<file path="src/rtl/lc3b_types.sv">
// lc3b_types: shared LC-3b datapath and control types
package lc3b_types;
    typedef logic [15:0] lc3b_word;
    typedef enum logic {WAIT, DONE} lc3b_port_state;
    typedef struct packed {
        logic mem_read;
        logic mem_write;
        logic branch;
        logic reg_write;
    } lc3b_control;
endpackage

</file>
<file path="src/rtl/mem_port_tracker.sv">
// mem_port_tracker: remembers a cache response until the pipeline advances
module mem_port_tracker
    import lc3b_types::*;
(
    input  logic clk,
    input  logic reset,
    input  logic resp,
    input  logic adv,
    output logic done_q,
    output logic ok
);
    lc3b_port_state state;
    always_ff @(posedge clk) begin
        if (reset || adv) state <= WAIT;
        else if (resp) state <= DONE;
    end
    assign done_q = state == DONE;
    assign ok = resp | done_q;
endmodule

</file>
<file path="src/rtl/pipeline_ctrl.sv">
// pipeline_ctrl: stall/advance sequencing, valid bits, bubbles and flushes
module pipeline_ctrl
    import lc3b_types::*;
#(
    parameter int CNT_W = 16
) (
    input  logic             clk,
    input  logic             reset,
    input  logic             icache_resp,
    output logic             icache_read,
    input  logic             dmem_rd_req,
    input  logic             dmem_wr_req,
    input  logic             dcache_resp,
    output logic             dcache_read,
    output logic             dcache_write,
    input  logic             load_use,
    input  logic             br_taken,
    output logic             pc_sel_target,
    output logic             pc_load,
    output logic             if_id_load,
    output logic             id_ex_load,
    output logic             ex_mem_load,
    output logic             mem_wb_load,
    output logic             id_valid,
    output logic             ex_valid,
    output logic             mem_valid,
    output logic             wb_valid,
    output logic [CNT_W-1:0] stall_count
);
    logic i_done, i_ok, d_done, d_ok, d_need, adv, flush, bubble;
    mem_port_tracker u_i (
        .clk, .reset, .resp(icache_resp), .adv, .done_q(i_done), .ok(i_ok)
    );
    mem_port_tracker u_d (
        .clk, .reset, .resp(dcache_resp), .adv, .done_q(d_done), .ok(d_ok)
    );
    always_comb begin
        d_need        = mem_valid & (dmem_rd_req | dmem_wr_req);
        icache_read   = !i_done;
        dcache_write  = d_need & !d_done & dmem_wr_req;
        dcache_read   = d_need & !d_done & dmem_rd_req & !dmem_wr_req;
        adv           = i_ok & (!d_need | d_ok) & !reset;
        flush         = adv & mem_valid & br_taken;
        bubble        = adv & load_use & id_valid & !flush;
        mem_wb_load   = adv;
        ex_mem_load   = adv;
        id_ex_load    = adv;
        pc_load       = adv & !bubble;
        if_id_load    = adv & !bubble;
        pc_sel_target = flush;
    end
    always_ff @(posedge clk) begin
        if (reset) begin
            id_valid    <= 1'b0;
            ex_valid    <= 1'b0;
            mem_valid   <= 1'b0;
            wb_valid    <= 1'b0;
            stall_count <= '0;
        end else begin
            if (adv) begin
                wb_valid  <= mem_valid;
                mem_valid <= ex_valid & !flush;
                ex_valid  <= id_valid & !flush & !bubble;
                id_valid  <= bubble ? id_valid : !flush;
            end
            if (!adv && !(&stall_count)) stall_count <= stall_count + CNT_W'(1);
        end
    end
endmodule

</file>
<file path="config.mk">
export PLATFORM = asap7
export DESIGN_NAME = pipeline_ctrl
export DESIGN_NICKNAME = d
export VERILOG_FILES = /design/src/rtl/lc3b_types.sv /design/src/rtl/mem_port_tracker.sv /design/src/rtl/pipeline_ctrl.sv
export SDC_FILE = /design/constraint.sdc
export NUM_CORES = 1
export LEC_CHECK = 0
export BUFFER_PORTS_ARGS = -buffer_cell BUFx2_ASAP7_75t_R
export CORE_ASPECT_RATIO = 0.8
export CORE_MARGIN = 1
export CORE_UTILIZATION = 40
export CORNER = TC
export DETAILED_ROUTE_END_ITERATION = 8
export MAX_ROUTING_LAYER = M5
export SYNTH_ARGS = -nofsm -noshare
export SYNTH_HDL_FRONTEND = slang
export SYNTH_SLANG_ARGS = --single-unit
export TNS_END_PERCENT = 10
</file>
<file path="constraint.sdc">
# times in ps, capacitances in fF
create_clock -name clk -period 585 [get_ports clk]
set_input_delay 29.25 -clock clk [delete_from_list [all_inputs] [get_ports clk]]
set_output_delay 29.25 -clock clk [all_outputs]
set_load 10 [all_outputs]
</file>
==> flow_metrics.env, run 1 <==
export IMPL_postSynthCellCount=140
export IMPL_path_cells="INVx1 > OR4x2 > NAND2x1 > INVx2 > BUFx2"
export IMPL_die_x_um=9.31
export IMPL_overflow=0
export IMPL_cp_slowest_cell="DFFHQNx1"
export IMPL_cts_max_level=1
export IMPL_routedWlPerCell_um=1.51
export IMPL_row_count=21
export IMPL_yosys_register_bits=22
export IMPL_cts_buffers=3
export IMPL_min_period_ps=332
export IMPL_grt_pass1_vias=1257
export IMPL_slew_headroom_pct=66.8
export IMPL_netlist_top_cell_by_area="DFFHQNx1"
export IMPL_timing_rr_start="stall_count[0]$_SDFFE_PP0P_"
export IMPL_ys_seq_area_share_pct=37.5
export IMPL_grt_max_degree=14
export IMPL_fmaxAchievable_mhz=3010
export IMPL_cts_resized_gates=0
export IMPL_p_sw_w=0.0000254
export IMPL_wl_m3_um=146
export IMPL_combPwrFrac_pct=17.1
export IMPL_clk_pin_slew_ps=39
export IMPL_area_growth_syn_to_layout_pct=21.8
export IMPL_die_area_um2=73.0
export IMPL_netlist_area_um2=17.1
export IMPL_critPathMaxFanout=8
export IMPL_syn_nets=148
export IMPL_r2r_end="stall_count[12]$_SDFFE_PP0P_"
export IMPL_path_class="flop to primary output"
export IMPL_stdcell_count=216
export IMPL_irDropWorstVdd_mv=1.30
export IMPL_setup_violations=0
export IMPL_dpl_instance_area_um2=20.5
export IMPL_m4_wirelength_um=23
export IMPL_start_kind="flop"
export IMPL_crit_family="simple AND/OR/NAND/NOR gates"
export IMPL_die_h_um=7.85
export IMPL_crit_buf_inv=3
export IMPL_antenna_left=0
export IMPL_synthFlopType="DFFHQNx1"
export IMPL_synthArstFlopShare_pct=0
export IMPL_tns_ps=0
export IMPL_power_frac_seq_pct=56.1
export IMPL_hold_viol_final=0
export IMPL_final_area_um2=20.8
export IMPL_crit_start="u_d.done_q$_SDFFE_PP0P_"
export IMPL_ios=37
export IMPL_routabilityCongestion=0.538
export IMPL_clock_sinks=22
export IMPL_p_per_area_nw_per_um2=4010
export IMPL_cts_hold_buf=0
export IMPL_avgSynthCellArea_um2=0.122
export IMPL_grt_usage_pct=7.25
export IMPL_internal_power_w=0.0000580
export IMPL_ys_types=27
export IMPL_switching_share_pct=30.4
export IMPL_crit_arrival_ps=303
export IMPL_num_vias=1341
export IMPL_dp_cells=212
export IMPL_required_ps=556
export IMPL_p_leak_nw=18.7
export IMPL_endpoint_kind="primary output"
export IMPL_status="finished, final reports clean"
export IMPL_clock_path_buffers=2
export IMPL_dpl_hpwl_um=258
export IMPL_wl_m2_um=138
export IMPL_rr_worst_depth=5
export IMPL_cp_depth=5
export IMPL_slew_violations=0
export IMPL_clock_latency_ps=48
export IMPL_clockPowerShare_pct=26.8
export IMPL_layout_drive_gt1_share_pct=36.8
export IMPL_maxCapViolCount=0
export IMPL_core_area_um2=41.0
export IMPL_fillers=240
export IMPL_drt_total_wl_um=327
export IMPL_hp_class="input pin to flop"
export IMPL_firstDrtPassIters=2
export IMPL_worst_pin_slew_ps=106
export IMPL_crit_end="id_ex_load"
export IMPL_cts_tree="built"
export IMPL_antenna_cells=0
export IMPL_root_buffer="BUFx2"
export IMPL_r2r_slack_ps=288
export IMPL_postCtsSetupRepairBufs=0
export IMPL_drt_iter0_markers=11
export IMPL_final_setup_skew_ps=4.24
export IMPL_nNetsFinal=183
export IMPL_max_stage_delay_ps=69
export IMPL_vias_per_cell=6.21
export IMPL_ys_warn_count=1
export IMPL_final_period_utilization_pct=56.8
export IMPL_grt_pass1_wl_um=532
export IMPL_portBuffers=36
export IMPL_grt_setup_unrepaired="no"
export IMPL_yosysTopAreaCellShare_pct=37.5
export IMPL_start_util_pct=41.6
export IMPL_drcViolationCount=0
export IMPL_synth_area_top_cells="DFFHQNx1 38%, INVx1 6.7%, AND3x1 5.1%"
[state kept, by name, summed over array words and instances (netlist names)]
register / cells
stall_count: 16
ex_valid: 1
id_valid: 1
mem_valid: 1
u_d.done_q: 1
u_i.done_q: 1
wb_valid: 1
[metrics by stage]
| stage | hold slack [ps] | total power (W) | util [%] | worst slack [ps] |
|---|---|---|---|---|
| CTS | 1.63 | 0.0000839 | 50.7 | 251 |
| finish | 1.87 | 0.0000834 | 50.7 | 253 |
| detailed placement | 56.2 | 0.0000631 | 49.9 | 289 |
| global route | 1.71 | 0.0000855 | 50.7 | 239 |
| floorplan | 40.3 | 0.0000602 | - | 259 |
| global placement | 56.9 | 0.0000631 | 49.9 | 291 |
[cells by family after synthesis]
family          after synthesis  synth area share (%)
flops                        22                  37.5
simple gates                 50                  27.7
buf+inv                      33                  9.73
compound gates               35                  25.0
[layout by cell type, fill, tap and decap left out, drive strengths merged]
| master | synthesis | routed |
|---|---|---|
| AO21 | 5 | 5 |
| AOI21 | 5 | 5 |
| AND4 | 2 | 2 |
| OAI21 | 6 | 6 |
| NOR2 | 6 | 6 |
| OR4 | 6 | 6 |
| OA21 | 7 | 7 |
| OR2 | 6 | 6 |
| AO211 | 1 | 1 |
| AND2 | 2 | 2 |
| NAND2 | 6 | 6 |
| OR3 | 8 | 8 |
| AO221 | 3 | 3 |
| DFFHQN | 22 | 22 |
| AND5 | 1 | 1 |
| OA211 | 3 | 3 |
| AND3 | 10 | 10 |
| INV | 27 | 27 |
| BUF | 6 | 40 |
| OAI22 | 2 | 2 |
| OR5 | 3 | 3 |
| AOI211 | 3 | 3 |
[cell type report]
cell class              count  area [um^2]  share of cell area, %
flip-flops and latches     22         6.42                   30.8
multi-input cells          85         9.01                   43.3
inverters                  27         1.20                   5.75
clock buffers               4        0.335                   1.61
repair buffers             36         2.62                   12.6
well taps                  42         1.22                   5.89
[worst min-delay path by stage]
stage                                 startpoint                           end  slack [ps]  depth (start not counted)
floorplan                               load_use         ex_valid$_SDFFE_PP0P_          40                          2
global placement    stall_count[15]$_SDFFE_PP0P_  stall_count[15]$_SDFFE_PP0P_          57                          1
detailed placement  stall_count[15]$_SDFFE_PP0P_  stall_count[15]$_SDFFE_PP0P_          56                          1
CTS                                     load_use         ex_valid$_SDFFE_PP0P_           2                          3
global route                            load_use         ex_valid$_SDFFE_PP0P_           2                          3
finish                                  load_use         ex_valid$_SDFFE_PP0P_           2                          3
[layer usage]
layer | GRT usage, % | share of wire [%] | vias to the layer above
M5 | 1.65 | 5.5 | 0
M1 | - | - | 550
M7 | - | 0 | -
M4 | 2.34 | 7.0 | 26
M3 | 10.4 | 45 | 70
M2 | 12.8 | 42 | 695
M6 | - | 0 | 0
[power by group through the flow]
stage	sequential (W)	combinational (W)	clock (W)
floorplan	0.0000487	0.0000115	0
global placement	0.0000488	0.0000143	0
detailed placement	0.0000488	0.0000143	0
CTS	0.0000468	0.0000143	0.0000228
global route	0.0000469	0.0000148	0.0000238
finish	0.0000468	0.0000143	0.0000223
[worst min-delay path, delay by kind of cell]
family | cells | cell delay (ps)
buffers and inverters | 1 | 15
AND/OR/NAND/NOR | 2 | 25
[cells in the mapped netlist, drive strengths merged (6+ instances only)]
| cell type | count |
|---|---|
| BUF | 6 |
| AND3 | 10 |
| OR2 | 6 |
| OR3 | 8 |
| OA21 | 7 |
| DFFHQN | 22 |
| OR4 | 6 |
| OAI21 | 6 |
| NOR2 | 6 |
| INV | 27 |
| NAND2 | 6 |
Note: power is estimated with default switching activity, not from simulation.
==> run 2, diff against run 1 <==
--- a/config.mk
+++ b/config.mk
@@ -5,6 +5,7 @@
 export SDC_FILE = /design/constraint.sdc
 export NUM_CORES = 1
 export LEC_CHECK = 0
+export ABC_AREA = 1
 export BUFFER_PORTS_ARGS = -buffer_cell BUFx2_ASAP7_75t_R
 export CORE_ASPECT_RATIO = 0.8
 export CORE_MARGIN = 1
==> constraint.sdc (replaced) <==
# times in ps, capacitances in fF
create_clock -name clk -period 340 [get_ports clk]
set_input_delay 17 -clock clk [delete_from_list [all_inputs] [get_ports clk]]
set_output_delay 17 -clock clk [all_outputs]
set_load 10 [all_outputs]
==> run 2 against run 1 <==
Effect of this change:
- via count is 8.3% higher
- die area is 17% higher
- register-to-register slack worse by 220 ps
- clock power is 44% higher
- critical path depth is 2 higher
- area after synthesis is 23% higher
- utilization is 0.58 points lower
- sequential cell count stayed put
==> flow_metrics.env, run 2 <==
export IMPL_status="finished, final reports clean"
export IMPL_max_flop_register="stall_count"
export IMPL_setup_violations=0
export IMPL_r2r_slack_ps=67
export IMPL_final_setup_skew_ps=3.82
export IMPL_synth_area_top_cells="DFFHQNx1 31%, AOI21x1 10%, NOR2x1 9.6%"
export IMPL_layout_drive_gt1_share_pct=33.5
export IMPL_required_ps=323
export IMPL_p_leak_nw=21.6
export IMPL_cts_tree="built"
export IMPL_crit_arrival_ps=292
export IMPL_routedWlPerCell_um=1.45
export IMPL_critPathMaxFanout=13
export IMPL_layout_common_cells="45 x BUFx2, 27 x INVx1, 23 x NOR2x1, 22 x DFFHQNx1, 18 x AOI21x1"
export IMPL_min_period_ps=309
export IMPL_rr_worst_depth=7
export IMPL_synthArstFlopShare_pct=0
export IMPL_combPwrFrac_pct=26.5
export IMPL_vias_per_cell=5.56
export IMPL_final_common_cell="BUFx2"
export IMPL_fmaxAchievable_mhz=3240
export IMPL_avgSynthCellArea_um2=0.120
export IMPL_antenna_left=0
export IMPL_whs_path_depth=3
export IMPL_postCtsSetupRepairBufs=0
export IMPL_final_period_utilization_pct=90.8
export IMPL_clk_pin_slew_ps=37
export IMPL_r2r_end="stall_count[0]$_SDFFE_PP0P_"
export IMPL_syn_nets=183
export IMPL_synthFlopType="DFFHQNx1"
export IMPL_irDropWorstVdd_mv=1.86
export IMPL_overflow=0
export IMPL_grt_pass1_vias=1402
export IMPL_antenna_cells=0
export IMPL_cts_buffers=3
export IMPL_clock_path_buffers=2
export IMPL_switching_share_pct=35.1
export IMPL_row_count=23
export IMPL_clock_sinks=22
export IMPL_endpoint_kind="primary output"
export IMPL_netlist_area_um2=21.0
export IMPL_start_kind="flop"
export IMPL_hold_viol_final=0
export IMPL_ys_seq_area_share_pct=30.6
export IMPL_portBuffers=36
export IMPL_grt_pass1_wl_um=627
export IMPL_cts_hold_buf=6
export IMPL_clockPowerShare_pct=20.6
export IMPL_drt_total_wl_um=379
export IMPL_grt_max_degree=14
export IMPL_hold_ws_ps=5.61
export IMPL_hp_class="input pin to flop"
export IMPL_largest_reg_flops=16
export IMPL_dpl_hpwl_um=311
export IMPL_clock_latency_ps=48
export IMPL_worst_pin_slew_ps=112
export IMPL_drcViolationCount=0
export IMPL_ios=37
export IMPL_cts_resized_gates=0
export IMPL_die_h_um=8.48
export IMPL_nNetsFinal=225
export IMPL_grt_setup_unrepaired="no"
export IMPL_maxCapViolCount=0
export IMPL_die_area_um2=85.6
export IMPL_root_buffer="BUFx2"
export IMPL_hold_end="u_i.done_q$_SDFFE_PP0P_"
export IMPL_path_class="flop to primary output"
export IMPL_slew_headroom_pct=65.1
export IMPL_timing_rr_start="stall_count[1]$_SDFFE_PP0P_"
export IMPL_ys_types=24
export IMPL_core_area_um2=50.0
export IMPL_slew_violations=0
export IMPL_power_frac_seq_pct=52.9
export IMPL_die_x_um=10.1
export IMPL_num_vias=1452
export IMPL_tns_ps=0
export IMPL_netlist_top_cell_by_area="DFFHQNx1"
export IMPL_p_per_area_nw_per_um2=6210
export IMPL_yosysTopAreaCellShare_pct=30.6
export IMPL_grt_usage_pct=7.61
export IMPL_drt_iter0_markers=21
export IMPL_synth_most_common_cell="INVx1"
export IMPL_yosys_register_bits=22
export IMPL_holdCritStartpoint="icache_resp"
export IMPL_area_growth_syn_to_layout_pct=19.4
export IMPL_firstDrtPassIters=2
export IMPL_routabilityCongestion=0.564
export IMPL_cts_max_level=1
export IMPL_start_util_pct=42.0
export IMPL_fin_util_pct=50.1
export IMPL_synth_common_cells="27 x INVx1, 23 x NOR2x1, 22 x DFFHQNx1"
export IMPL_internal_power_w=0.000101
export IMPL_postSynthCellCount=175
export IMPL_ys_warn_count=1
export IMPL_p_sw_w=0.0000545
run 2: logic make-up after synthesis:
kind of cell	share of synthesized area (%)
simple gates	31.5
xor+xnor	4.59
buf+inv	10.8
compound gates	22.4
flops	30.6
run 2: how the worst max path moves through the flow:
stage                                 from                          end  slack [ps]
2_1_floorplan      u_i.done_q$_SDFFE_PP0P_                      pc_load          47
3_3_place_gp   stall_count[1]$_SDFFE_PP0P_  stall_count[0]$_SDFFE_PP0P_          73
3_5_place_dp   stall_count[1]$_SDFFE_PP0P_  stall_count[0]$_SDFFE_PP0P_          67
4_1_cts             mem_valid$_SDFFE_PP0P_                pc_sel_target          31
5_1_grt             mem_valid$_SDFFE_PP0P_                pc_sel_target          20
6_report            mem_valid$_SDFFE_PP0P_                pc_sel_target          31
run 2: final cells by class:
| cell class | count | area (um^2) |
|---|---|---|
| fill | 290 | 24.9 |
| inverter | 31 | 1.46 |
| sequential | 22 | 6.42 |
| timing repair buffer | 45 | 3.32 |
| multi-input combinational | 114 | 12.3 |
| clock buffer | 3 | 0.219 |
| tap | 46 | 1.34 |
run 2: critical path: stages, from the launching register on:
cell	delay, ps
DFFHQNx1	66
INVx4	18
NAND2x2	12
AOI21x1	15
AOI21x1	13
INVx1	55
NOR2x1	22
BUFx2	40
run 2: through the flow:
step / worst slack (ps) / cells / instance area (um^2) / total power (W)
2_1_floorplan: 46.6 / 175 / 21.0 / 0.000120
3_3_place_gp: 72.8 / 252 / 24.4 / 0.000126
3_5_place_dp: 67.0 / 252 / 24.4 / 0.000126
4_1_cts: 30.9 / 261 / 25.0 / 0.000157
5_1_grt: 19.8 / 261 / 25.0 / 0.000160
6_report: 31.4 / 261 / 25.0 / 0.000156
run 2: power by group through the flow:
stage                     Combinational (W)  Sequential [W]   Clock, W
after floorplan                   0.0000338       0.0000864          0
after global placement            0.0000401       0.0000856          0
after detailed placement          0.0000403       0.0000857          0
after CTS                         0.0000415       0.0000822  0.0000336
after global routing              0.0000426       0.0000824  0.0000352
final                             0.0000412       0.0000822  0.0000321
run 2: per-layer routing:
metal,part of all wire [%],track usage [%],wire [um]
M4,4.5,1.78,17
M3,43,10.0,162
M5,7.4,2.86,28
M2,45,14.1,172
M6,0,-,0
M7,0,-,0
==> run 3, diff against run 2 <==
==> constraint.sdc (replaced) <==
# times in ps, capacitances in fF
create_clock -name clk -period 323 [get_ports clk]
set_input_delay 16.15 -clock clk [delete_from_list [all_inputs] [get_ports clk]]
set_output_delay 16.15 -clock clk [all_outputs]
set_load 10 [all_outputs]
==> run 3 against run 2 <==
Effect of this change:
- utilization grew 0.55 points
- sequential cell count unchanged
- cell area up 1.1%
- via count rose by 4.7%
- hold slack got worse by 1.8 ps
- sequential share of layout area down 0.28 points
- routed wire length is 2.6% higher
- first-iteration DRC count down 38%
- sequential power up 5.2%
- largest cell class unchanged
==> flow_metrics.env, run 3 (synthesis gave the netlist of run 2 again) <==
export IMPL_status="finished, final reports clean"
export IMPL_critPathMaxFanout=11
export IMPL_wl_m3_um=176
export IMPL_fin_ws_ps=23.2
export IMPL_hp_class="input pin to flop"
export IMPL_layout_area_seq_um2=6.42
export IMPL_worst_pin_slew_ps=66.5
export IMPL_postCtsSetupRepairBufs=0
export IMPL_nNetsFinal=226
export IMPL_firstDrtPassIters=2
export IMPL_path_cells="INVx4 > NAND2x2 > AOI21x1 > AOI21x1 > BUFx3 > OA21x2 > BUFx2"
export IMPL_min_period_ps=300
export IMPL_maxCapViolCount=0
export IMPL_clock_path_buffers=2
export IMPL_slew_headroom_pct=79.2
export IMPL_grt_setup_unrepaired="no"
export IMPL_stdcell_count=263
export IMPL_crit_family="buffers and inverters"
export IMPL_cts_buffers=3
export IMPL_num_vias=1520
export IMPL_hold_viol_final=0
export IMPL_final_common_cell="BUFx2"
export IMPL_core_area_um2=50.0
export IMPL_dp_cells=253
export IMPL_clock_sinks=22
export IMPL_final_period_utilization_pct=92.8
export IMPL_drcViolationCount=0
export IMPL_irDropWorstVdd_mv=2.86
export IMPL_fmaxAchievable_mhz=3340
export IMPL_cp_slowest_cell="DFFHQNx1"
export IMPL_grt_max_degree=14
export IMPL_crit_buf_inv=3
export IMPL_max_flop_register="stall_count"
export IMPL_highest_layer="M5"
export IMPL_p_per_area_nw_per_um2=6760
export IMPL_cts_tree="built"
export IMPL_slew_violations=0
export IMPL_endpoint_kind="primary output"
export IMPL_multiInputGateArea_um2=12.3
export IMPL_portBuffers=36
export IMPL_row_count=23
export IMPL_cpMostUsedCell="AOI21x1"
export IMPL_path_class="flop to primary output"
export IMPL_p_leak_nw=22.1
export IMPL_required_ps=307
export IMPL_die_x_um=10.1
export IMPL_final_area_um2=25.3
export IMPL_antenna_left=0
export IMPL_tns_ps=0
export IMPL_die_h_um=8.48
export IMPL_overflow=0
export IMPL_layout_drive_gt1_share_pct=34.6
export IMPL_ios=37
export IMPL_clk_pin_slew_ps=38
export IMPL_largest_reg_flops=16
export IMPL_crit_arrival_ps=284
export IMPL_dpl_hpwl_um=321
export IMPL_routedWlPerCell_um=1.48
export IMPL_cts_max_level=1
export IMPL_antenna_cells=0
export IMPL_dpl_instance_area_um2=24.5
export IMPL_fillers=288
export IMPL_final_setup_skew_ps=5.01
export IMPL_area_growth_syn_to_layout_pct=20.7
export IMPL_grt_usage_pct=7.95
export IMPL_fin_util_pct=50.7
export IMPL_root_buffer="BUFx2"
export IMPL_die_area_um2=85.6
export IMPL_routabilityCongestion=0.564
export IMPL_start_kind="flop"
export IMPL_layout_common_cells="45 x BUFx2, 26 x INVx1, 23 x NOR2x1, 22 x DFFHQNx1, 18 x AOI21x1"
export IMPL_wl_m2_um=163
export IMPL_vias_per_cell=5.78
export IMPL_grt_pass1_vias=1482
export IMPL_drt_total_wl_um=389
export IMPL_setup_violations=0
export IMPL_clock_latency_ps=49
export IMPL_grt_pass1_wl_um=661
export IMPL_max_stage_delay_ps=67
export IMPL_start_util_pct=42.0
export IMPL_drt_iter0_markers=13
export IMPL_m4_wirelength_um=24
export IMPL_dp_slack_ps=44.4
run 3: final cells by class:
cell class / count / share of cell area (%)
Sequential cell: 22 / 25.3
Clock buffer: 4 / 1.32
Inverter: 31 / 5.81
Timing Repair Buffer: 46 / 13.7
Tap cell: 46 / 5.30
Multi-Input combinational cell: 114 / 48.5
run 3: worst reg2reg max path: stages (launching register included):
cell and delay, ps:
DFFHQNx1 78, NOR2x2 28, NAND2x2 33, NOR2x2 30, AOI21x1 40, BUFx6f 34
OAI21x1 15, AOI21x1 12
run 3: through the flow:
stage,hold slack (ps),total power [W]
2_1_floorplan,26.3,0.000127
3_3_place_gp,46.1,0.000133
3_5_place_dp,45.1,0.000133
4_1_cts,2.15,0.000172
5_1_grt,0.951,0.000176
6_report,3.82,0.000171
run 3: power breakdown:
part / internal [W] / switching, W
Sequential: 0.0000837 / 0.00000281
Combinational: 0.0000131 / 0.0000305
Clock: 0.0000153 / 0.0000259
Total: 0.000112 / 0.0000592
run 3: repair_timing:
action,in CTS,in global routing
endpoints found under the setup margin,0,1
hold buffers,6,0
resized for setup,0,1
endpoints found under the hold margin,8,0
run 3: layer usage:
| metal | GRT usage (%) | vias to the layer above |
|---|---|---|
| M1 | - | 630 |
| M6 | - | 0 |
| M5 | 2.55 | 0 |
| M7 | - | - |
| M2 | 13.5 | 793 |
| M3 | 11.6 | 69 |
| M4 | 2.17 | 28 |
run 3: worst paths after layout:
kind	cells past startpoint	to	start	slack, ps
min	3	u_i.done_q$_SDFFE_PP0P_	icache_resp	4
max reg2reg	7	stall_count[10]$_SDFFE_PP0P_	stall_count[1]$_SDFFE_PP0P_	43
min reg2reg	1	ex_valid$_SDFFE_PP0P_	ex_valid$_SDFFE_PP0P_	50
max	7	if_id_load	mem_valid$_SDFFE_PP0P_	23
